[config.mk]
export PLATFORM = ihp-sg13g2
export DESIGN_NAME = excp_ctrl
export DESIGN_NICKNAME = d
export VERILOG_FILES = /design/src/rtl/excp_ctrl.sv
export SDC_FILE = /design/constraint.sdc
export NUM_CORES = 1
export LEC_CHECK = 0
export ABC_AREA = 1
export BUFFER_PORTS_ARGS = -buffer_cell sg13g2_buf_2
export CAP_MARGIN = 10
export CORE_ASPECT_RATIO = 0.9
export CORE_UTILIZATION = 45
export DETAILED_ROUTE_END_ITERATION = 7
export PLACE_DENSITY = 0.86
export SLEW_MARGIN = 25
export SYNTH_ARGS = -nofsm -noshare
export SYNTH_HDL_FRONTEND = slang
export SYNTH_SLANG_ARGS = --single-unit
[constraint.sdc]
create_clock -name clk -period 4.5 [get_ports clk]
set_clock_uncertainty 0.15 [all_clocks]
set_input_delay 0.675 -clock clk [delete_from_list [all_inputs] [get_ports clk]]
set_output_delay 0.675 -clock clk [all_outputs]
set_load 0.01 [all_outputs]
[src/rtl/excp_ctrl.sv]
// Commit-stage exception/interrupt sequencer: arbitrates, kills, flushes, writes CSRs, redirects fetch.
// Optional performance counters are enabled by defining EXCP_PERF_CNT_EN.
module excp_ctrl #(
  parameter int PC_W = 32
) (
  input  logic            clk,
  input  logic            rst,
  input  logic            c0_valid,
  input  logic [14:0]     c0_excp,
  input  logic [PC_W-1:0] c0_pc,
  input  logic [PC_W-1:0] c0_badv,
  input  logic            c0_ertn,
  input  logic            c1_valid,
  input  logic [14:0]     c1_excp,
  input  logic [PC_W-1:0] c1_pc,
  input  logic [PC_W-1:0] c1_badv,
  input  logic            crmd_ie,
  input  logic [12:0]     ecfg_lie,
  input  logic [12:0]     estat_is,
  input  logic [PC_W-1:0] eentry,
  input  logic [PC_W-1:0] tlbrentry,
  input  logic [PC_W-1:0] era,
  input  logic            flush_ack,
  output logic            c0_kill,
  output logic            c1_kill,
  output logic            flush_req,
  output logic            csr_excp_we,
  output logic [5:0]      excp_ecode,
  output logic [8:0]      excp_esubcode,
  output logic [PC_W-1:0] excp_era,
  output logic            badv_we,
  output logic [PC_W-1:0] excp_badv,
  output logic            ertn_we,
  output logic            redirect_valid,
  output logic [PC_W-1:0] redirect_pc,
  output logic            busy
`ifdef EXCP_PERF_CNT_EN
  ,
  output logic [31:0]     excp_cnt,
  output logic [31:0]     int_cnt
`endif
);

  typedef enum logic [1:0] {IDLE, FLUSH, WRITE, REDIRECT} state_t;

  state_t          state, state_nxt;
  logic            int_pend;
  logic            take, sel_int, sel_ertn, sel_lane1;
  logic [15:0]     d0, d1, dsel;
  logic            badv_flag, ertn_q;
  logic [PC_W-1:0] target_q;
`ifdef EXCP_PERF_CNT_EN
  logic            int_q;
`endif

  // Returns {badv_flag, ecode, esubcode} for the highest-index set bit.
  function automatic logic [15:0] excp_decode(input logic [14:0] v);
    logic [15:0] r;
    r = '0;
    priority casez (v)
      15'b1??????????????: r = {1'b1, 6'h08, 9'd0};
      15'b01?????????????: r = {1'b1, 6'h3f, 9'd0};
      15'b001????????????: r = {1'b1, 6'h03, 9'd0};
      15'b0001???????????: r = {1'b1, 6'h07, 9'd0};
      15'b00001??????????: r = {1'b0, 6'h0b, 9'd0};
      15'b000001?????????: r = {1'b0, 6'h0c, 9'd0};
      15'b0000001????????: r = {1'b0, 6'h0d, 9'd0};
      15'b00000001???????: r = {1'b0, 6'h0e, 9'd0};
      15'b000000001??????: r = {1'b0, 6'h0f, 9'd0};
      15'b0000000001?????: r = {1'b1, 6'h09, 9'd0};
      15'b00000000001????: r = {1'b1, 6'h08, 9'd1};
      15'b000000000001???: r = {1'b1, 6'h01, 9'd0};
      15'b0000000000001??: r = {1'b1, 6'h02, 9'd0};
      15'b00000000000001?: r = {1'b1, 6'h04, 9'd0};
      15'b000000000000001: r = {1'b0, 6'h12, 9'd0};
      default:             r = '0;
    endcase
    return r;
  endfunction

  assign int_pend = crmd_ie & (|(estat_is & ecfg_lie));
  assign d0       = excp_decode(c0_excp);
  assign d1       = excp_decode(c1_excp);
  assign dsel     = sel_lane1 ? d1 : d0;

  // Event selection and commit kills; once busy, every valid lane is suppressed.
  always_comb begin
    take      = 1'b0;
    sel_int   = 1'b0;
    sel_ertn  = 1'b0;
    sel_lane1 = 1'b0;
    c0_kill   = 1'b0;
    c1_kill   = 1'b0;
    if (state != IDLE) begin
      c0_kill = c0_valid;
      c1_kill = c1_valid;
    end else if (int_pend && c0_valid) begin
      take    = 1'b1;
      sel_int = 1'b1;
      c0_kill = 1'b1;
      c1_kill = 1'b1;
    end else if (c0_valid && (|c0_excp)) begin
      take    = 1'b1;
      c0_kill = 1'b1;
      c1_kill = 1'b1;
    end else if (c0_valid && c0_ertn) begin
      take     = 1'b1;
      sel_ertn = 1'b1;
      c1_kill  = 1'b1;
    end else if (c1_valid && (|c1_excp)) begin
      take      = 1'b1;
      sel_lane1 = 1'b1;
      c1_kill   = 1'b1;
    end
  end

  always_ff @(posedge clk or posedge rst) begin
    if (rst) state <= IDLE;
    else     state <= state_nxt;
  end

  always_comb begin
    state_nxt      = state;
    flush_req      = 1'b0;
    csr_excp_we    = 1'b0;
    ertn_we        = 1'b0;
    badv_we        = 1'b0;
    redirect_valid = 1'b0;
    redirect_pc    = '0;
    busy           = (state != IDLE);
    unique case (state)
      IDLE:     if (take) state_nxt = FLUSH;
      FLUSH: begin
        flush_req = 1'b1;
        if (flush_ack) state_nxt = WRITE;
      end
      WRITE: begin
        csr_excp_we = ~ertn_q;
        ertn_we     = ertn_q;
        badv_we     = badv_flag;
        state_nxt   = REDIRECT;
      end
      REDIRECT: begin
        redirect_valid = 1'b1;
        redirect_pc    = target_q;
        state_nxt      = IDLE;
      end
      default:  state_nxt = IDLE;
    endcase
  end

  // ERTN returns to the ERA value seen at selection, not at redirect time.
  always_ff @(posedge clk or posedge rst) begin
    if (rst) begin
      excp_ecode    <= '0;
      excp_esubcode <= '0;
      excp_era      <= '0;
      excp_badv     <= '0;
      badv_flag     <= 1'b0;
      ertn_q        <= 1'b0;
      target_q      <= '0;
    end else if (take) begin
      excp_era  <= sel_lane1 ? c1_pc : c0_pc;
      excp_badv <= sel_lane1 ? c1_badv : c0_badv;
      ertn_q    <= sel_ertn;
      if (sel_int || sel_ertn) begin
        excp_ecode    <= '0;
        excp_esubcode <= '0;
        badv_flag     <= 1'b0;
      end else begin
        {badv_flag, excp_ecode, excp_esubcode} <= dsel;
      end
      if (sel_ertn)                            target_q <= era;
      else if (!sel_int && dsel[14:9] == 6'h3f) target_q <= tlbrentry;
      else                                     target_q <= eentry;
    end
  end

`ifdef EXCP_PERF_CNT_EN
  always_ff @(posedge clk or posedge rst) begin
    if (rst) begin
      int_q    <= 1'b0;
      excp_cnt <= '0;
      int_cnt  <= '0;
    end else begin
      if (take) int_q <= sel_int;
      if (state == WRITE && !ertn_q) begin
        if (int_q) int_cnt  <= int_cnt + 32'd1;
        else       excp_cnt <= excp_cnt + 32'd1;
      end
    end
  end
`endif

endmodule

==> key figures, run 1 <==
Logic synthesis
  • Synthesized area per cell: 14.0 sq um
  • Post-synth top flop: dfrbpq_1
  • Cell count after synthesis: 827
  • Post-synthesis mux area share: 0%
  • Main combinational cell family by area after synthesis: simple AND/OR/NAND/NOR gates
  • Post-Syn Area: 11600 sq um
  • Simple-Gate Fraction of Synth Area: roughly 28%
  • Synth cell types: 27
  • Sequential area share after synthesis: 45.3%
  • Yosys warnings: 1
  • Compound-Gate Fraction of Synth Area: 18.1%
  • Xor/xnor share of the synthesized area: 0%
  • Yosys reg bits: 107

Clock tree
  • Root Driver: buf_8
  • Worst-Skew Late Latency: 0.29 ns
  • Postcts setup bufs: 0
  • Total CTS buffers: 17
  • Post-CTS Hold Buffers: 0
  • CTS tree: done
  • Reg clk slew, reported paths: 0.03 ns
  • Clock tree sinks: 107
  • Resized cells post-CTS: 0
  • CTS Buffer Depth: 2
  • H-tree depth: 4

STA
  • Setup TNS: 0 ns
  • RSZ-0062 raised after global routing: no
  • Crit share post-route: around 65%
  • Min cycle time layout: ~2.9 ns
  • Max-fanout violation count: 1
  • Max-slew violation count: 0
  • Slew headroom: 85.9%
  • Fmax: roughly 0.34 GHz
  • Final setup fails: 0
  • Final hold viol count: 0
  • Worst Max-Slew Pin Slew: 0.353 ns

Worst setup path
  • Crit path launch type: input port
  • CP Class: input port to register
  • CP endpoint kind: register
  • Worst EP required: 4.51 ns
  • CP arrival: 2.91 ns
  • Worst Path Max Fanout: 8

Route
  • Post-Route WL: between 30000 and 40000 microns
  • DRC Markers: 0
  • Routed Antenna Nets: 0
  • Metal2 Wirelength: approximately 19000 microns
  • Metal4 wire length: 1480 microns
  • DR iter-0 viols: roughly 400
  • Via-per-instance ratio: between 5 and 6
  • Routed WL per cell: 27.6 microns
  • Via Count: 7267
  • First-pass detailed-route iteration total: 4
  • Metal3 wire length: 15000 microns

GRT
  • Grt ovf: 0
  • Number of global-route vias before repair: 7449
  • Initial antenna violation count: 0
  • GR Util All Layers: 12.0%
  • First-pass GRT wire length: 51900 microns
  • Largest net degree at the start of global routing: 17

Place
  • Post-DP HPWL: 30300 microns
  • DP Area: 15200 sq um
  • I/O Buffers: 397
  • Placed Instances: 1260
  • Global placer's final weighted congestion: 0.589

Finish
  • Fin nets: roughly 1600
  • Commonest non-fill, non-tap cell in the layout: buf_2
  • N_diodes: 0
  • Syn-to-layout area delta: 37.9%
  • Finished Core Util: 64.2%
  • Most frequent cells in the layout: buf_2 (397), o21ai_1 (177), nand2_1 (138)
  • Non-Filler Instances: 1282
  • Layout cell share with drive strength beyond 1: between 30% and 40%
  • Final instance area: 16000 sq um

Die
  • Core ar.: 24800 sq um
  • Chip height: 187 microns
  • Initial Util: between 40% and 50%
  • Well tap count: 0
  • DIE WIDTH: 204 microns
  • # IOs: just over 400
  • Num rows: 39
  • Die area: about 38000 sq um

Power and ir drop
  • Peak supply drop: 3.57 mV
  • Tot Pwr: approximately 4300 uW
  • Leakage power: 0.667 uW
  • Power density over the cells: ~270 nW/um^2

Run status
  • Status: finished, violations left
  • Failing checks: fanout limit

Flow run
  • Max-Cap Viols: 0

Min path
  • Worst hold path type: register to register
==> path summary, 6_finish.rpt <==
check	from	end	slack, ns	depth (start not counted)
max in group asynchronous	rst	excp_era[31]	2.82	5
worst max-delay path	c1_excp[12]	excp_badv[19]	1.59	18
min in group asynchronous	rst	excp_badv[9]	0.55	2
worst max register to register	state[1]	target_q[5]	2.26	11
worst min register to register	excp_era[26]	excp_era[26]	0.14	2
worst min-delay path	excp_era[26]	excp_era[26]	0.14	2
==> through the flow <==
stage / setup slack (ns) / hold slack [ns]
floorplan: 1.63 / 0.119
global placement: 1.45 / 0.127
detailed placement: 1.30 / 0.131
CTS: 1.60 / 0.141
global route: 1.31 / 0.149
finish: 1.59 / 0.138
==> synth_stat cells, types with 9 or more instances <==
master	instances	area (sq um)
nand3_1	19	172
buf_1	35	254
nand2_1	138	1000
o21ai_1	177	1610
inv_1	39	212
nand2b_1	11	99.8
dfrbpq_1	107	5240
nor2_1	123	893
buf_4	9	131
nor3_1	11	99.8
a22oi_1	32	347
a21oi_1	10	90.7
nor2b_1	38	345
nand2b_2	29	421
==> metal layers <==
layer / track usage (%) / part of all wire (%)
Metal2: 30.5 / 53
Metal3: 18.5 / 43
Metal4: 0.434 / 4.2
Metal5: 0 / 0.30
==> kinds of logic (layout without fill, tap and decap cells) <==
family / after synthesis / count (layout)
simple gates: 392 / 392
compound gates: 223 / 223
flops: 107 / 107
buf+inv: 104 / 552
other cells: 1 / 8
==> layout make-up <==
cell class | count | area [sq um]
Fill cell | 1318 | 8890
Clock inverter | 5 | 27.2
Clock buffer | 17 | 749
Tie cell | 8 | 58.1
Inverter | 44 | 249
Sequential cell | 107 | 5240
Multi-Input combinational cell | 615 | 5380
Timing Repair Buffer | 486 | 4250
==> worst max-delay path, cell delays in order <==
cell and delay [ns]:
buf_2 0.07, nor2_2 0.08, nand4_1 0.17, nor2_2 0.14
inv_2 0.06, nor2_2 0.12, nand3_1 0.10, nand2_1 0.07
nand2_1 0.10, nand2_2 0.08, buf_1 0.17, buf_1 0.21
buf_1 0.19, buf_1 0.19, buf_1 0.16, buf_1 0.19
nand2_1 0.08, o21ai_1 0.06
==> power breakdown <==
part / switching, uW / internal, uW
Sequential: 141 / 1920
Combinational: 788 / 589
Clock: 275 / 535
==> flip-flops by register name, indices dropped and copies added (netlist names) <==
register	flops
excp_esubcode	1
excp_badv	32
excp_ecode	6
excp_era	32
badv_flag	1
state	2
target_q	32
ertn_q	1
(Power assumes the default switching activity.)
==> run 2, diff against run 1 <==
==> constraint.sdc (replaced) <==
create_clock -name clk -period 2.7 [get_ports clk]
set_clock_uncertainty 0.15 [all_clocks]
set_input_delay 0.405 -clock clk [delete_from_list [all_inputs] [get_ports clk]]
set_output_delay 0.405 -clock clk [all_outputs]
set_load 0.01 [all_outputs]
==> run 2 against run 1 <==
The flow still finishes with violations (fanout limit). Design area up 0.84%. Sequential power increased by 67%. Die area is the same. Cell count rose by 1.1%. Via count up 1.5%. Hold slack worse by 0.0014 ns. First-iteration DRC count up 19%. Combinational power increased by 67%. Sequential cell count is the same. Critical path type is now input port to output port. Largest cell class unchanged.
==> key figures, run 2 (same netlist as run 1, synthesis figures left out) <==
Flow run
  • Max-Cap Viols: 0

Worst setup path
  • CP arrival: ~1.7 ns
  • CP dominant cell by count: inv_2
  • CP peak stage delay: 0.20 ns
  • Buf/Inv on CP: 5
  • Worst EP required: 2.14 ns
  • Crit path cell chain: buf_2 > inv_2 > nand4_1 > nor2_2 > inv_2 > nor2_2 > nand3_1 > nand2_1 > nand2_1 > nand2_2 > inv_2 > a21o_1 > buf_2
  • Crit path launch type: input port
  • Delay-heaviest family, CP: simple AND/OR/NAND/NOR gates
  • CP endpoint kind: output port
  • Worst Path Max Fanout: 6
  • CP max stage cell: nand4_1
  • CP Class: input port to output port

STA
  • Fmax: 0.440 GHz
  • RSZ-0062 raised after global routing: no
  • Slew headroom: 90.1%
  • Final hold viol count: 0
  • Worst Max-Slew Pin Slew: 0.249 ns
  • Max-fanout violation count: 1
  • Min cycle time layout: 2.27 ns
  • Max-slew violation count: 0
  • Setup TNS: 0 ns
  • Crit share post-route: 84.1%
  • Final setup fails: 0

Route
  • Post-Route WL: 36200 microns
  • DR iter-0 viols: 473
  • DRC Markers: 0
  • First-pass detailed-route iteration total: 4
  • Via-per-instance ratio: 5.69
  • Routed Antenna Nets: 0
  • Routed WL per cell: between 20 and 30 microns
  • Via Count: 7379

Clock tree
  • Postcts setup bufs: 0
  • H-tree depth: 4
  • Root Driver: buf_8
  • Post-CTS Hold Buffers: 0
  • CTS tree: done
  • Total CTS buffers: 17
  • Reg clk slew, reported paths: around 0.030 ns
  • Resized cells post-CTS: 0
  • Worst-Skew Late Latency: 0.29 ns
  • Clock tree sinks: 107
  • CTS Buffer Depth: 2

Die
  • Die area: 38200 sq um
  • Chip height: 187 microns
  • DIE WIDTH: 204 microns
  • Initial Util: between 40% and 50%
  • Core ar.: 24800 sq um
  • # IOs: 406
  • Num rows: 39
  • Well tap count: 0

Place
  • Post-DP HPWL: 30800 microns
  • I/O Buffers: 397
  • Placed Instances: 1274
  • Global placer's final weighted congestion: 0.594

Finish
  • Commonest non-fill, non-tap cell in the layout: buf_2
  • Biggest regs: excp_badv (32), excp_era (32), target_q (32)
  • Layout cell share with drive strength beyond 1: 36.0%
  • N_diodes: 0
  • Most frequent cells in the layout: buf_2 (402), o21ai_1 (177), nand2_1 (138)
  • Non-Filler Instances: 1296
  • Syn-to-layout area delta: 39.1%
  • Fin nets: 1580
  • # fillers: 1296

GRT
  • Grt ovf: 0
  • Largest net degree at the start of global routing: 17
  • Number of global-route vias before repair: 7447
  • Initial antenna violation count: 0
  • GR Util All Layers: 12.2%
  • First-pass GRT wire length: 52600 microns

Min path
  • Worst hold path type: register to register

Run status
  • Failing checks: fanout limit
  • Status: finished, violations left

Power and ir drop
  • Power density over the cells: 442 nW/um^2
  • Leakage power: 0.658 uW
  • Peak supply drop: 7.02 mV
run 2: cell count changes in the layout (fill, tap and decap cells not counted):
cell   delta
buf_1     +7
buf_2     +5
buf_4     +1
buf_8     +1
run 2: area by class of cell:
class	instances	area, sq um	area share [%]
clock inverters	5	27.2	0.169
multi-input cells	615	5380	33.4
repair buffers	500	4380	27.2
inverters	44	249	1.55
clock buffers	17	749	4.66
tie cells	8	58.1	0.361
flip-flops and latches	107	5240	32.6
run 2: metal layers:
metal | wire length, microns | global-route usage (%) | up-vias
Metal1 | - | - | 3734
Metal2 | 19100 | 31.1 | 3413
Metal3 | 15600 | 18.8 | 232
Metal4 | 1560 | 0.650 | 0
Metal5 | 0 | 0 | -
run 2: worst reg2reg max path, stage by stage (launching register included):
cell      delay (ns)
dfrbpq_1        0.21
nor2_1          0.20
inv_1           0.17
nor2_2          0.10
nand2_2         0.14
nand2b_2        0.08
nand3_1         0.11
buf_8           0.11
buf_2           0.12
buf_1           0.16
nand2b_1        0.07
nand2_1         0.06
o21ai_1         0.09
run 2: final timing paths:
path	slack [ns]	startpoint	endpoint	cells after the start
setup / recovery	0.43	c1_excp[14]	c1_kill	13
hold / removal	0.14	excp_badv[0]	excp_badv[0]	2
setup reg to reg	0.80	state[1]	target_q[28]	12
hold reg to reg	0.14	excp_badv[0]	excp_badv[0]	2
max in group asynchronous	1.46	rst	excp_era[14]	5
min in group asynchronous	0.27	rst	excp_era[8]	2
run 2: power breakdown:
group          switching, uW  internal [uW]
Sequential               242           3210
Combinational           1310            998
Clock                    469            893
run 2: metrics by stage:
stage                     util, %  area, sq um  setup slack (ns)  hold WS, ns  total power (uW)
after floorplan                 -        11600            0.0986        0.119              4730
after global placement       61.6        15300             0.329        0.127              5690
after detailed placement     61.6        15300             0.213        0.130              5760
after CTS                    64.8        16100             0.433        0.132              7140
after global routing         64.8        16100             0.273        0.109              7470
final                        64.8        16100             0.429        0.137              7120
